`src/rtl/scg_pkg.sv`:
```
// Shared definitions for the scg_* SDRAM command sequencers: command codes,
// the write-AP burst state encoding and small sizing helpers.
package scg_pkg;

  typedef logic [3:0] cmd_t;

  localparam cmd_t CMD_NOP    = 4'd0;
  localparam cmd_t CMD_WRITEA = 4'd5;

  typedef enum logic [2:0] {
    WAP_IDLE,
    WAP_WRITE,
    WAP_BURST,
    WAP_RECOVER,
    WAP_PRECHG,
    WAP_DONE
  } wap_state_e;

  function automatic int scg_max(input int a, input int b);
    return (a > b) ? a : b;
  endfunction

  // Beat index width; never below 1 so a single-beat build still has a port.
  function automatic int scg_beat_w(input int burst_len);
    return (burst_len > 1) ? $clog2(burst_len) : 1;
  endfunction

endpackage

```
`src/rtl/scg_writeap_burst_if.sv`:
```
// Controller <-> write-AP burst sequencer bundle. The optional term input
// exists only when SCG_BURST_TERM_EN is defined.
//
// Handshake: start is a level request the controller holds until it sees done;
// done stays high while start is held and the sequencer returns to idle one
// cycle after start drops. A new request needs start low for at least a cycle.
interface scg_writeap_burst_if
  import scg_pkg::*;
#(
  parameter int BURST_LEN = 4
);
  localparam int BEAT_W = scg_beat_w(BURST_LEN);

  logic              start;
`ifdef SCG_BURST_TERM_EN
  logic              term;
`endif
  logic              done;
  logic              chip;
  cmd_t              command;
  logic [BEAT_W-1:0] beat;
  logic              busy;
  wap_state_e        state;

`ifdef SCG_BURST_TERM_EN
  modport master (output start, term, input done, chip, command, beat, busy, state);
  modport slave  (input start, term, output done, chip, command, beat, busy, state);
`else
  modport master (output start, input done, chip, command, beat, busy, state);
  modport slave  (input start, output done, chip, command, beat, busy, state);
`endif

endinterface

```
`src/rtl/scg_wait_cnt.sv`:
```
// Loadable down-counter with zero flag, shared by the scg_* sequencers for
// their fixed-length timing waits. Load has priority; counting stops at zero.
module scg_wait_cnt #(
  parameter int W = 2
) (
  input  logic         clk,
  input  logic         n_rst,
  input  logic         load_i,
  input  logic [W-1:0] load_val_i,
  input  logic         dec_i,
  output logic         zero_o
);

  logic [W-1:0] cnt_q, cnt_d;

  always_comb begin
    cnt_d = cnt_q;
    if (load_i) begin
      cnt_d = load_val_i;
    end else if (dec_i && (cnt_q != '0)) begin
      cnt_d = cnt_q - 1'b1;
    end
  end

  always_ff @(posedge clk or negedge n_rst) begin
    if (!n_rst) begin
      cnt_q <= '0;
    end else begin
      cnt_q <= cnt_d;
    end
  end

  assign zero_o = (cnt_q == '0);

endmodule

```
`src/rtl/scg_writeap_burst.sv`:
```
// Burst write with auto-precharge: WRITEA, BURST_LEN data beats, tWR, tRP, done.
// Define SCG_BURST_TERM_EN to allow early burst termination through bus.term.
module scg_writeap_burst
  import scg_pkg::*;
#(
  parameter int BURST_LEN = 4,
  parameter int TWR       = 2,
  parameter int TRP       = 2
) (
  input  logic                  clk,
  input  logic                  n_rst,
  scg_writeap_burst_if.slave    bus
);

  localparam int BEAT_W = scg_beat_w(BURST_LEN);
  localparam int CNT_W  = $clog2(scg_max(TWR, TRP) + 1);

  localparam logic [BEAT_W-1:0] LAST_BEAT = BEAT_W'(BURST_LEN - 1);
  localparam logic [CNT_W-1:0]  TWR_LOAD  = CNT_W'(TWR - 1);
  localparam logic [CNT_W-1:0]  TRP_LOAD  = CNT_W'(TRP - 1);

  wap_state_e        state_q, state_d;
  logic [BEAT_W-1:0] beat_q, beat_d;
  logic              cnt_load;
  logic [CNT_W-1:0]  cnt_val;
  logic              cnt_dec;
  logic              cnt_zero;
  logic              term_w;

`ifdef SCG_BURST_TERM_EN
  assign term_w = bus.term;
`else
  assign term_w = 1'b0;
`endif

  scg_wait_cnt #(.W(CNT_W)) u_wait_cnt (
    .clk        (clk),
    .n_rst      (n_rst),
    .load_i     (cnt_load),
    .load_val_i (cnt_val),
    .dec_i      (cnt_dec),
    .zero_o     (cnt_zero)
  );

  always_comb begin
    state_d  = state_q;
    beat_d   = beat_q;
    cnt_load = 1'b0;
    cnt_val  = '0;
    cnt_dec  = 1'b0;
    case (state_q)
      WAP_IDLE: begin
        if (bus.start) begin
          state_d = WAP_WRITE;
          beat_d  = '0;
        end
      end
      WAP_WRITE: begin
        // The WRITEA cycle already carries beat 0.
        if ((BURST_LEN == 1) || term_w) begin
          state_d  = WAP_RECOVER;
          beat_d   = '0;
          cnt_load = 1'b1;
          cnt_val  = TWR_LOAD;
        end else begin
          state_d = WAP_BURST;
          beat_d  = BEAT_W'(1);
        end
      end
      WAP_BURST: begin
        if ((beat_q == LAST_BEAT) || term_w) begin
          state_d  = WAP_RECOVER;
          beat_d   = '0;
          cnt_load = 1'b1;
          cnt_val  = TWR_LOAD;
        end else begin
          beat_d = beat_q + 1'b1;
        end
      end
      WAP_RECOVER: begin
        if (cnt_zero) begin
          state_d  = WAP_PRECHG;
          cnt_load = 1'b1;
          cnt_val  = TRP_LOAD;
        end else begin
          cnt_dec = 1'b1;
        end
      end
      WAP_PRECHG: begin
        if (cnt_zero) begin
          state_d = WAP_DONE;
        end else begin
          cnt_dec = 1'b1;
        end
      end
      WAP_DONE: begin
        // No re-trigger: start must drop before another sequence can begin.
        if (!bus.start) begin
          state_d = WAP_IDLE;
        end
      end
      default: begin
        state_d = WAP_IDLE;
        beat_d  = '0;
      end
    endcase
  end

  always_ff @(posedge clk or negedge n_rst) begin
    if (!n_rst) begin
      state_q <= WAP_IDLE;
      beat_q  <= '0;
    end else begin
      state_q <= state_d;
      beat_q  <= beat_d;
    end
  end

  // Outputs decode registered state only, so start never reaches them combinationally.
  assign bus.done    = (state_q == WAP_DONE);
  assign bus.chip    = (state_q == WAP_WRITE) || (state_q == WAP_BURST);
  assign bus.command = (state_q == WAP_WRITE) ? CMD_WRITEA : CMD_NOP;
  assign bus.beat    = beat_q;
  assign bus.busy    = (state_q != WAP_IDLE) && (state_q != WAP_DONE);
  assign bus.state   = state_q;

endmodule

```
`src/flat_wrapper.sv`:
```
// flat-port wrapper written by rule: the top's interface ports become plain ports
module scg_writeap_burst_flat import scg_pkg::*;
#(
  parameter int BURST_LEN = 4,
  parameter int TWR       = 2,
  parameter int TRP       = 2
)
  (clk, n_rst, bus_start, bus_done, bus_chip, bus_command, bus_beat, bus_busy, bus_state);
  scg_writeap_burst_if #(.BURST_LEN(BURST_LEN)) bus_i ();
  input  logic clk;
  input  logic n_rst;
  input wire logic [$bits(bus_i.start)-1:0] bus_start;
  output wire logic [$bits(bus_i.done)-1:0] bus_done;
  output wire logic [$bits(bus_i.chip)-1:0] bus_chip;
  output wire logic [$bits(bus_i.command)-1:0] bus_command;
  output wire logic [$bits(bus_i.beat)-1:0] bus_beat;
  output wire logic [$bits(bus_i.busy)-1:0] bus_busy;
  output wire logic [$bits(bus_i.state)-1:0] bus_state;
  assign bus_i.start = bus_start;
  assign bus_done = bus_i.done;
  assign bus_chip = bus_i.chip;
  assign bus_command = bus_i.command;
  assign bus_beat = bus_i.beat;
  assign bus_busy = bus_i.busy;
  assign bus_state = bus_i.state;
  scg_writeap_burst #(.BURST_LEN(BURST_LEN), .TWR(TWR), .TRP(TRP)) u_core (.clk(clk), .n_rst(n_rst), .bus(bus_i));
endmodule
```
`config.mk`:
```
export PLATFORM = ihp-sg13g2
export DESIGN_NAME = scg_writeap_burst_flat
export DESIGN_NICKNAME = d
export VERILOG_FILES = /design/src/rtl/scg_pkg.sv /design/src/rtl/scg_writeap_burst_if.sv /design/src/rtl/scg_wait_cnt.sv /design/src/rtl/scg_writeap_burst.sv /design/src/flat_wrapper.sv
export SDC_FILE = /design/constraint.sdc
export NUM_CORES = 1
export LEC_CHECK = 0
export ABC_AREA = 1
export BUFFER_PORTS_ARGS = -buffer_cell sg13g2_buf_4
export CAP_MARGIN = 20
export CORE_AREA = 22 22 85 88
export CTS_CLUSTER_SIZE = 4
export DETAILED_ROUTE_END_ITERATION = 8
export DIE_AREA = 0 0 107 110
export GPL_ROUTABILITY_DRIVEN = 1
export GPL_TIMING_DRIVEN = 0
export PLACE_DENSITY = 0.39
export SLEW_MARGIN = 10
export SYNTH_ARGS = -nofsm -noshare
export SYNTH_HDL_FRONTEND = slang
export SYNTH_SLANG_ARGS = --single-unit
```
`constraint.sdc`:
```
create_clock -name clk -period 0.8 [get_ports clk]
set_clock_uncertainty 0.05 [all_clocks]
set_input_delay 0.04 -clock clk [delete_from_list [all_inputs] [get_ports clk]]
set_output_delay 0.04 -clock clk [all_outputs]
set_load 0.01 [all_outputs]
```
==> summary.txt, run 1 <==
Outcome
  – Status: finished with violations
  – Failing checks: negative setup slack

Worst setup path
  – R2R Setup Slk: -90 ps
  – Worst reg2reg path depth: 7
  – R2R Path End: u_core.bus.state[2]$_DFFE_PN0P_
  – CP Max Fanout: 7
  – Arr. time, crit path: ~820 ps
  – CP Class: reg2out
  – FF-to-FF Start: u_core.bus.state[2]$_DFFE_PN0P_
  – Kind of start point of the critical path: register
  – Req. time, crit path: 710 ps
  – Critical path endpoint category: output pin

Floorplan
  – Die H: roughly 110 um
  – Die ar.: around 12000 um^2
  – I/O pin total: 15
  – Initial Util: between 20% and 30%
  – Num rows: 17
  – Die Wd: between 100 and 150 um
  – Tap cell count: 0
  – CORE AREA: ~4000 um^2

Synth
  – Cells after synthesis: 67
  – Top cells by count, synth: nand2_1 (18), inv_1 (9), dfrbpq_1 (7), nor2_1 (7), nand3_1 (6)
  – Yosys reg bits: 7
  – Commonest register cell after synthesis: dfrbpq_1
  – Synth area leader: dfrbpq_1
  – Syn Area/Cell: 12.2 um^2
  – Synth top area cells: dfrbpq_1 (42%), nand2_1 (16%), nand3_1 (6.7%)
  – Netlist cell types: 16
  – Ys Warns: 1
  – Yosys top cell area share: 42.1%
  – Register area share after synthesis: 42.1%
  – Cell Area, Synth: 815 um^2
  – Most frequent cell after synthesis: nand2_1

Power and ir drop
  – Worst vdd ir: about 0.016 V
  – Leakage: ~0.18 uW
  – Power Density: about 1800 nW/um^2

Drt
  – DR DRC count: 0
  – Via count: roughly 500
  – TritonRoute pass-1 iters: 4
  – Post-Route WL: approximately 1900 um
  – Initial drt markers: 31
  – DR WL/cell: about 18 um
  – DR vias/cell: about 4.6
  – Final ANT Viol Nets: 0

Final layout
  – Final #Nets: approximately 110
  – Ratio of cells with drive above 1 in the final layout: around two fifths
  – # diodes: 0
  – Layout overhead on the synthesized area: 61.7%

Clock tree
  – Later-pin clock latency in the skew report: ~150 ps
  – Clk buf depth: 2
  – Hold-fix buffers at CTS: 0
  – Total CTS buffers: 3
  – Reg clk slew, reported paths: approximately 50 ps
  – CTS tree: built
  – Clock Sinks: 7
  – H-tree depth: 1
  – CTS root buf: buf_2

Timing
  – Fin. max-slew vios: 0
  – Slew HR: 93.8%
  – Period utilization: 114%
  – WHS: approximately 53 ps
  – Crit path time final: approximately 910 ps
  – Max-fanout violation count: 0
  – Worst-Margin Slew: 156 ps
  – RSZ-0062 raised after global routing: yes
  – Final hold vios: 0
  – Max frequency: roughly 1100 MHz
  – Final worst setup slack: -113 ps
  – Final setup viols: 11

GRT
  – Wire length of the first global-routing pass: ~3100 um
  – Largest net degree at the start of global routing: 8
  – Vias in the first global route: 491
  – Initial antenna violation count: 0
  – Congestion Overflow GR: 0
  – GRT Overall Usage: 2.49%

Placement
  – Hpwl dp: 1370 um
  – Routability Congestion: roughly 0.48
  – Post-place setup slack: -130 ps
  – Number of buffers added on ports: 12

Worst hold path
  – Min-delay worst type: in2async

Flow run
  – Max-cap violations: 0
cells in the final DEF, fill, tap and decap left out:
cell       n
tielo      2
nand2b_1   1
a21oi_2    2
a21oi_1    1
o21ai_1    4
buf_8      3
nand4_1    1
inv_1      6
nor2b_2    2
buf_2      8
dfrbpq_2   5
a21o_1     1
nand2_1   13
inv_2      5
nor2_1     3
dfrbpq_1   2
buf_1     24
nor2_2     4
nand2_2    8
nand3_1    6
buf_4      9
report_power, final:
group | switching [uW] | internal [uW] | total (uW)
Sequential | 121 | 706 | 828
Combinational | 631 | 754 | 1390
Clock | 81.3 | 77.8 | 159
kinds of logic after synthesis:
| kind of cell | after synthesis | synth area share [%] |
|---|---|---|
| AO/OA/AOI/OAI | 8 | 9.35 |
| buffers and inverters | 13 | 9.58 |
| flip-flops | 7 | 42.1 |
| other | 1 | 0.891 |
| AND/OR/NAND/NOR | 38 | 38.1 |
what timing repair did:
| action | in CTS | in global routing |
|---|---|---|
| pin swaps | 8 | 8 |
| setup endpoints to repair | 11 | 12 |
| setup buffers | 18 | 8 |
| resized for setup | 10 | 13 |
layout make-up:
class                      count  area (um^2)
sequential                     7          352
buffer                         3         23.6
fill                         286         2720
timing repair buffer          38          397
inverter                      10         63.5
clock inverter                 1         5.44
tie                            2         14.5
clock buffer                   3         27.2
multi-input combinational     46          434
worst max-delay path by stage:
stage | from | end | slack, ps | cells past startpoint
4_1_cts | u_core.bus.state[1]$_DFFE_PN0P_ | u_core.u_wait_cnt.cnt_q[0]$_DFFE_PN0P_ | -80 | 5
3_3_place_gp | u_core.bus.state[2]$_DFFE_PN0P_ | u_core.bus.state[2]$_DFFE_PN0P_ | -140 | 7
5_1_grt | u_core.bus.state[1]$_DFFE_PN0P_ | bus_busy | -170 | 6
3_5_place_dp | u_core.bus.state[2]$_DFFE_PN0P_ | u_core.bus.state[2]$_DFFE_PN0P_ | -130 | 7
6_report | u_core.bus.state[1]$_DFFE_PN0P_ | bus_busy | -110 | 6
2_1_floorplan | u_core.bus.state[2]$_DFFE_PN0P_ | u_core.bus.state[0]$_DFFE_PN0P_ | 2 | 7
layer usage:
metal	global-route usage, %	wire length, um	vias up
Metal1	-	-	296
Metal2	6.05	1030	203
Metal3	4.11	865	5
Metal4	0	32	0
Metal5	0	0	-
worst max-delay path, cell delays in order, from the launching register on:
cell	delay [ps]
dfrbpq_2	220
inv_2	40
nand3_1	150
buf_1	110
inv_2	40
nor2_2	40
buf_4	70
stage by stage:
stage	std cells	utilization (%)	power, uW	TNS [ps]	instance area (um^2)
detailed placement	80	24.9	1800	-564	1010
CTS	102	30.0	2250	-690	1210
global placement	80	24.9	1800	-626	1010
finish	110	32.6	2370	-729	1320
floorplan	68	-	1330	0	833
global route	110	32.6	2560	-1440	1320
flip-flops by register name, indices dropped and copies added (netlist names):
signal                   count
u_core.bus.state             3
u_core.bus.beat              2
u_core.u_wait_cnt.cnt_q      2
(Power assumes the default switching activity.)
==> inputs of run 2 (changes only) <==
- PLACE_DENSITY: 0.39 -> 0.37
- clock period: 0.8 -> 0.95 ns (I/O delays scaled with it)
==> run 2 against run 1 <==
The flow now finishes without violations; design area fell by 12%; register-to-register slack better by 140 ps; sequential share of layout area grew 3.5 points; global-route usage is 0.13 points lower; critical path depth rose by 1; clock-buffer cell count is the same; total power down 26%; non-clock buffer count is 12 lower; flip-flop and latch count unchanged; critical endpoint is now u_core.bus.state[1]$_DFFE_PN0P_.
==> summary.txt, run 2 (synthesized netlist as in run 1, its figures left out) <==
Clock tree
  – Hold-fix buffers at CTS: 0
  – Later-pin clock latency in the skew report: ~150 ps
  – CTS tree: built
  – Total CTS buffers: 3
  – H-tree depth: 1
  – Clock Sinks: 7
  – CTS root buf: buf_2
  – Clk buf depth: 2
  – Reg clk slew, reported paths: approximately 50 ps

Power and ir drop
  – Leakage: 0.181 uW
  – Power Density: 1520 nW/um^2
  – Worst vdd ir: ~0.0076 V

Timing
  – Max frequency: 1110 MHz
  – Final hold vios: 0
  – Period utilization: about 95%
  – Worst-Margin Slew: about 150 ps
  – Final worst setup slack: roughly 48 ps
  – Max-fanout violation count: 0
  – Crit path time final: 902 ps
  – Setup TNS: 0 ps
  – Slew HR: ~94%
  – RSZ-0062 raised after global routing: yes
  – Final setup viols: 0
  – Fin. max-slew vios: 0

Worst hold path
  – Min-delay worst type: in2async

Final layout
  – # diodes: 0
  – Commonest cells after routing, fill and taps aside: buf_1 (17), nand2_1 (16), buf_4 (12), inv_1 (9)
  – Ratio of cells with drive above 1 in the final layout: just over 30%
  – Layout overhead on the synthesized area: 42.3%
  – Number of flip-flops in the largest register: 3
  – Final #Nets: around 100
  – Util after Layout: around 29%
  – Commonest non-fill, non-tap cell in the layout: buf_1
  – Fin area: around 1200 um^2
  – Fill count: between 300 and 400
  – Area of the multi-input gates: 406 um^2
  – Reg area: approximately 350 um^2

Worst setup path
  – CP Class: reg2reg
  – CP Max Fanout: 8
  – Kind of start point of the critical path: register
  – FF-to-FF Start: u_core.bus.state[1]$_DFFE_PN0P_
  – Arr. time, crit path: around 900 ps
  – CP startpoint: u_core.bus.state[1]$_DFFE_PN0P_
  – Req. time, crit path: around 940 ps
  – Critical path endpoint category: register

Drt
  – Initial drt markers: 17
  – DR DRC count: 0
  – TritonRoute pass-1 iters: 3
  – Post-Route WL: approximately 1800 um
  – Via count: roughly 470
  – DR WL/cell: 18.8 um
  – DR vias/cell: 4.83
  – Final ANT Viol Nets: 0

Floorplan
  – Initial Util: roughly a fifth
  – Num rows: 17
  – Die Wd: 107 um
  – Tap cell count: 0
  – CORE AREA: 4040 um^2
  – Die ar.: around 12000 um^2
  – Die H: approximately 110 um
  – I/O pin total: 15

GRT
  – GRT Overall Usage: 2.35%
  – Largest net degree at the start of global routing: 9
  – Congestion Overflow GR: 0
  – Vias in the first global route: roughly 470
  – Routing usage on Metal3: roughly 3.2%
  – Metal4 usage: 0%
  – Initial antenna violation count: 0
  – Grt Metal2 use: 6.58%
  – GRT busiest layer: Metal2
  – Wire length of the first global-routing pass: ~2800 um

Placement
  – Placed inst area: 996 um^2
  – Routability Congestion: approximately 0.45
  – Post-place setup slack: -56.1 ps
  – Hpwl dp: 1420 um
  – Number of buffers added on ports: 12

Flow run
  – Max-cap violations: 0

Outcome
  – Status: finished, final reports clean
## run 2: per-stage QoR
step	total power (uW)	hold WS (ps)	cells
6_report	1770	52.8	98
2_1_floorplan	1100	94.5	68
3_5_place_dp	1500	219	80
5_1_grt	1910	43.3	98
3_3_place_gp	1500	218	80
4_1_cts	1660	53.2	85
## run 2: routing by layer
metal	wire length (um)	share of wire (%)
Metal3	735	40
Metal5	0	0
Metal4	26	1.4
Metal2	1080	59
## run 2: layout make-up
| class | instances | area share, % |
|---|---|---|
| Tie cell | 2 | 1.25 |
| Sequential cell | 7 | 30.2 |
| Inverter | 10 | 5.01 |
| Clock buffer | 3 | 2.35 |
| Timing Repair Buffer | 26 | 23.8 |
| Multi-Input combinational cell | 46 | 35.1 |
| Clock inverter | 1 | 0.469 |
| Buffer | 3 | 1.88 |
## run 2: final timing paths
path	to	slack [ps]	cells past startpoint
setup / recovery	u_core.bus.state[1]$_DFFE_PN0P_	50	7
hold / removal	u_core.bus.state[1]$_DFFE_PN0P_	50	1
setup reg to reg	u_core.bus.state[1]$_DFFE_PN0P_	50	7
hold reg to reg	u_core.u_wait_cnt.cnt_q[1]$_DFFE_PN0P_	240	2
max in group asynchronous	u_core.bus.beat[1]$_DFFE_PN0P_	770	1
min in group clk	u_core.bus.state[0]$_DFFE_PN0P_	150	5
## run 2: where the power goes
| group | total (uW) | switching (uW) | internal [uW] |
|---|---|---|---|
| registers | 691 | 99.4 | 591 |
| logic | 938 | 459 | 479 |
| clock network | 138 | 72.6 | 65.6 |
| total | 1770 | 631 | 1140 |
## run 2: what timing repair did
| action | in CTS | in global routing |
|---|---|---|
| cloned | 0 | 0 |
| setup buffers | 1 | 13 |
| setup endpoints to repair | 7 | 9 |
| gates resized for setup | 4 | 6 |
| pin swaps | 1 | 5 |
| hold endpoints to repair | 0 | 0 |
## run 2: worst max-delay path, cell delays in order, from the launching register on
cell	delay [ps]
dfrbpq_2	230
buf_1	90
nand2_2	50
nor2b_2	50
nor2_1	70
nand3_1	150
nand2_1	70
nand2_1	50
==> inputs of run 3 (changes only) <==
- RECOVER_POWER: not set -> 50
==> run 3 against run 2 <==
Utilization fell by 0.18 points; fmax did not move; combinational power barely moved; flip-flop and latch count did not move; setup slack barely moved; register-to-register slack barely moved; non-clock buffer count did not move; clock power barely moved; via count did not move; worst hold slack improved by 92 ps; critical path type unchanged.
==> summary.txt, run 3 (synthesized netlist as in run 1, its figures left out) <==
Worst setup path
  – CP dominant cell by count: nand2_1
  – Req. time, crit path: 940 ps
  – R2R Path End: u_core.bus.state[1]$_DFFE_PN0P_
  – Worst reg2reg path depth: 7
  – Arr. time, crit path: about 900 ps
  – Critical path endpoint category: register
  – Cell chain of the critical path: buf_1 -> nand2_2 -> nor2b_2 -> nor2_1 -> nand3_1 -> nand2_1 -> nand2_1
  – Worst path max stage delay: roughly 230 ps
  – CP max stage cell: dfrbpq_2
  – Crit path buffers/inverters: 1
  – Delay-heaviest family, CP: simple AND/OR/NAND/NOR gates
  – R2R Setup Slk: 50 ps
  – Kind of start point of the critical path: register
  – FF-to-FF Start: u_core.bus.state[1]$_DFFE_PN0P_
  – CP Class: reg2reg
  – CP Max Fanout: 8

GRT
  – Initial antenna violation count: 0
  – Largest net degree at the start of global routing: 9
  – GRT Overall Usage: under 10%
  – Wire length of the first global-routing pass: ~2800 um
  – Congestion Overflow GR: 0
  – Vias in the first global route: approximately 470

Worst hold path
  – Hold Path Depth: 5
  – Min-delay worst type: in2reg
  – Hold Path Origin: bus_start
  – Hold worst-path end: u_core.bus.state[0]$_DFFE_PN0P_

Drt
  – Via count: approximately 470
  – Final ANT Viol Nets: 0
  – TritonRoute pass-1 iters: 3
  – DR DRC count: 0
  – DR WL/cell: 18.8 um
  – DR vias/cell: slightly below 5
  – Initial drt markers: 17
  – Post-Route WL: 1850 um

Power and ir drop
  – Power Density: 1530 nW/um^2
  – Leakage: ~0.18 uW
  – Worst vdd ir: about 0.0076 V
  – Final Power: between 1500 and 2000 uW

Timing
  – WHS: 145 ps
  – Period utilization: 95.0%
  – Max frequency: 1110 MHz
  – Final hold vios: 0
  – Crit path time final: ~900 ps
  – Fin. max-slew vios: 0
  – Worst-Margin Slew: a little over 200 ps
  – Max-fanout violation count: 0
  – Final setup viols: 0
  – RSZ-0062 raised after global routing: yes
  – Slew HR: roughly 92%

Clock tree
  – Total CTS buffers: 3
  – Hold-fix buffers at CTS: 0
  – Reg clk slew, reported paths: 50 ps
  – Clock Sinks: 7
  – Clk buf depth: 2
  – Later-pin clock latency in the skew report: about 150 ps
  – CTS root buf: buf_2
  – H-tree depth: 1
  – CTS tree: built

Final layout
  – Number of flip-flops in the largest register: 3
  – Commonest non-fill, non-tap cell in the layout: buf_1
  – Final #Nets: 102
  – # diodes: 0
  – Layout Cells excl Fill: roughly 100
  – Layout overhead on the synthesized area: 41.4%
  – Ratio of cells with drive above 1 in the final layout: between 20% and 30%
  – Commonest cells after routing, fill and taps aside: buf_1 (18), nand2_1 (16), buf_4 (11), inv_1 (9)

Floorplan
  – Tap cell count: 0
  – CORE AREA: around 4000 um^2
  – Die ar.: 11800 um^2
  – Num rows: 17
  – Die H: about 110 um
  – I/O pin total: 15
  – Die Wd: between 100 and 150 um
  – Initial Util: between 20% and 30%

Flow run
  – Max-cap violations: 0

Placement
  – Hpwl dp: 1420 um
  – Number of buffers added on ports: 12
  – Placed cells: 80
  – Routability Congestion: ~0.45

Outcome
  – Status: finished, final reports clean
-- run 3: changes by cell type in the layout (fill, tap and decap cells not counted) --
cell,change
buf_1,+1
buf_4,-1
-- run 3: tightest hold or removal path: cells and delay by family --
family | cells | cell delay, ps
and+or+nand+nor | 3 | 120
AOI/OAI and AO/OA | 1 | 80
buffers and inverters | 1 | 60
-- run 3: how the worst max path moves through the flow --
stage | cells after the start | startpoint | slack, ps | endpoint
floorplan | 7 | u_core.bus.state[1]$_DFFE_PN0P_ | 90 | u_core.bus.state[1]$_DFFE_PN0P_
global placement | 6 | u_core.bus.state[1]$_DFFE_PN0P_ | -70 | u_core.bus.state[2]$_DFFE_PN0P_
detailed placement | 6 | u_core.bus.state[1]$_DFFE_PN0P_ | -60 | u_core.bus.state[2]$_DFFE_PN0P_
CTS | 7 | u_core.bus.state[1]$_DFFE_PN0P_ | 9 | u_core.bus.state[2]$_DFFE_PN0P_
global route | 7 | u_core.bus.state[1]$_DFFE_PN0P_ | -50 | u_core.bus.state[1]$_DFFE_PN0P_
finish | 7 | u_core.bus.state[1]$_DFFE_PN0P_ | 50 | u_core.bus.state[1]$_DFFE_PN0P_
-- run 3: power by group --
group | switching, uW | total (uW) | internal, uW
registers | 99.4 | 691 | 591
clock network | 72.6 | 138 | 65.6
logic | 459 | 937 | 477
total | 631 | 1770 | 1130
-- run 3: final cells by class --
cell class | count | area, um^2
fill | 306 | 2890
multi-input combinational | 46 | 406
sequential | 7 | 350
timing repair buffer | 26 | 269
inverter | 10 | 58.1
clock buffer | 3 | 27.2
buffer | 3 | 21.8
tie | 2 | 14.5
clock inverter | 1 | 5.44
-- run 3: what timing repair did --
| item | CTS | global route |
|---|---|---|
| pin swaps | 1 | 5 |
| resized for setup | 4 | 6 |
| setup endpoints to repair | 7 | 9 |
| setup buffers | 1 | 13 |
-- run 3: per-layer routing --
metal,GRT usage (%),vias up,wire [um]
Metal4,0,0,26
Metal2,6.58,197,1080
Metal1,-,272,-
Metal3,3.22,4,735
Metal5,0,-,0
-- run 3: through the flow --
step	worst slack, ps	setup TNS, ps	instance area (um^2)	utilization (%)
2_1_floorplan	85.6	0	822	-
3_3_place_gp	-75.0	-219	996	24.7
3_5_place_dp	-56.1	-149	996	24.7
4_1_cts	9.20	0	1050	25.9
5_1_grt	-53.3	-177	1150	28.5
6_report	47.7	0	1150	28.5
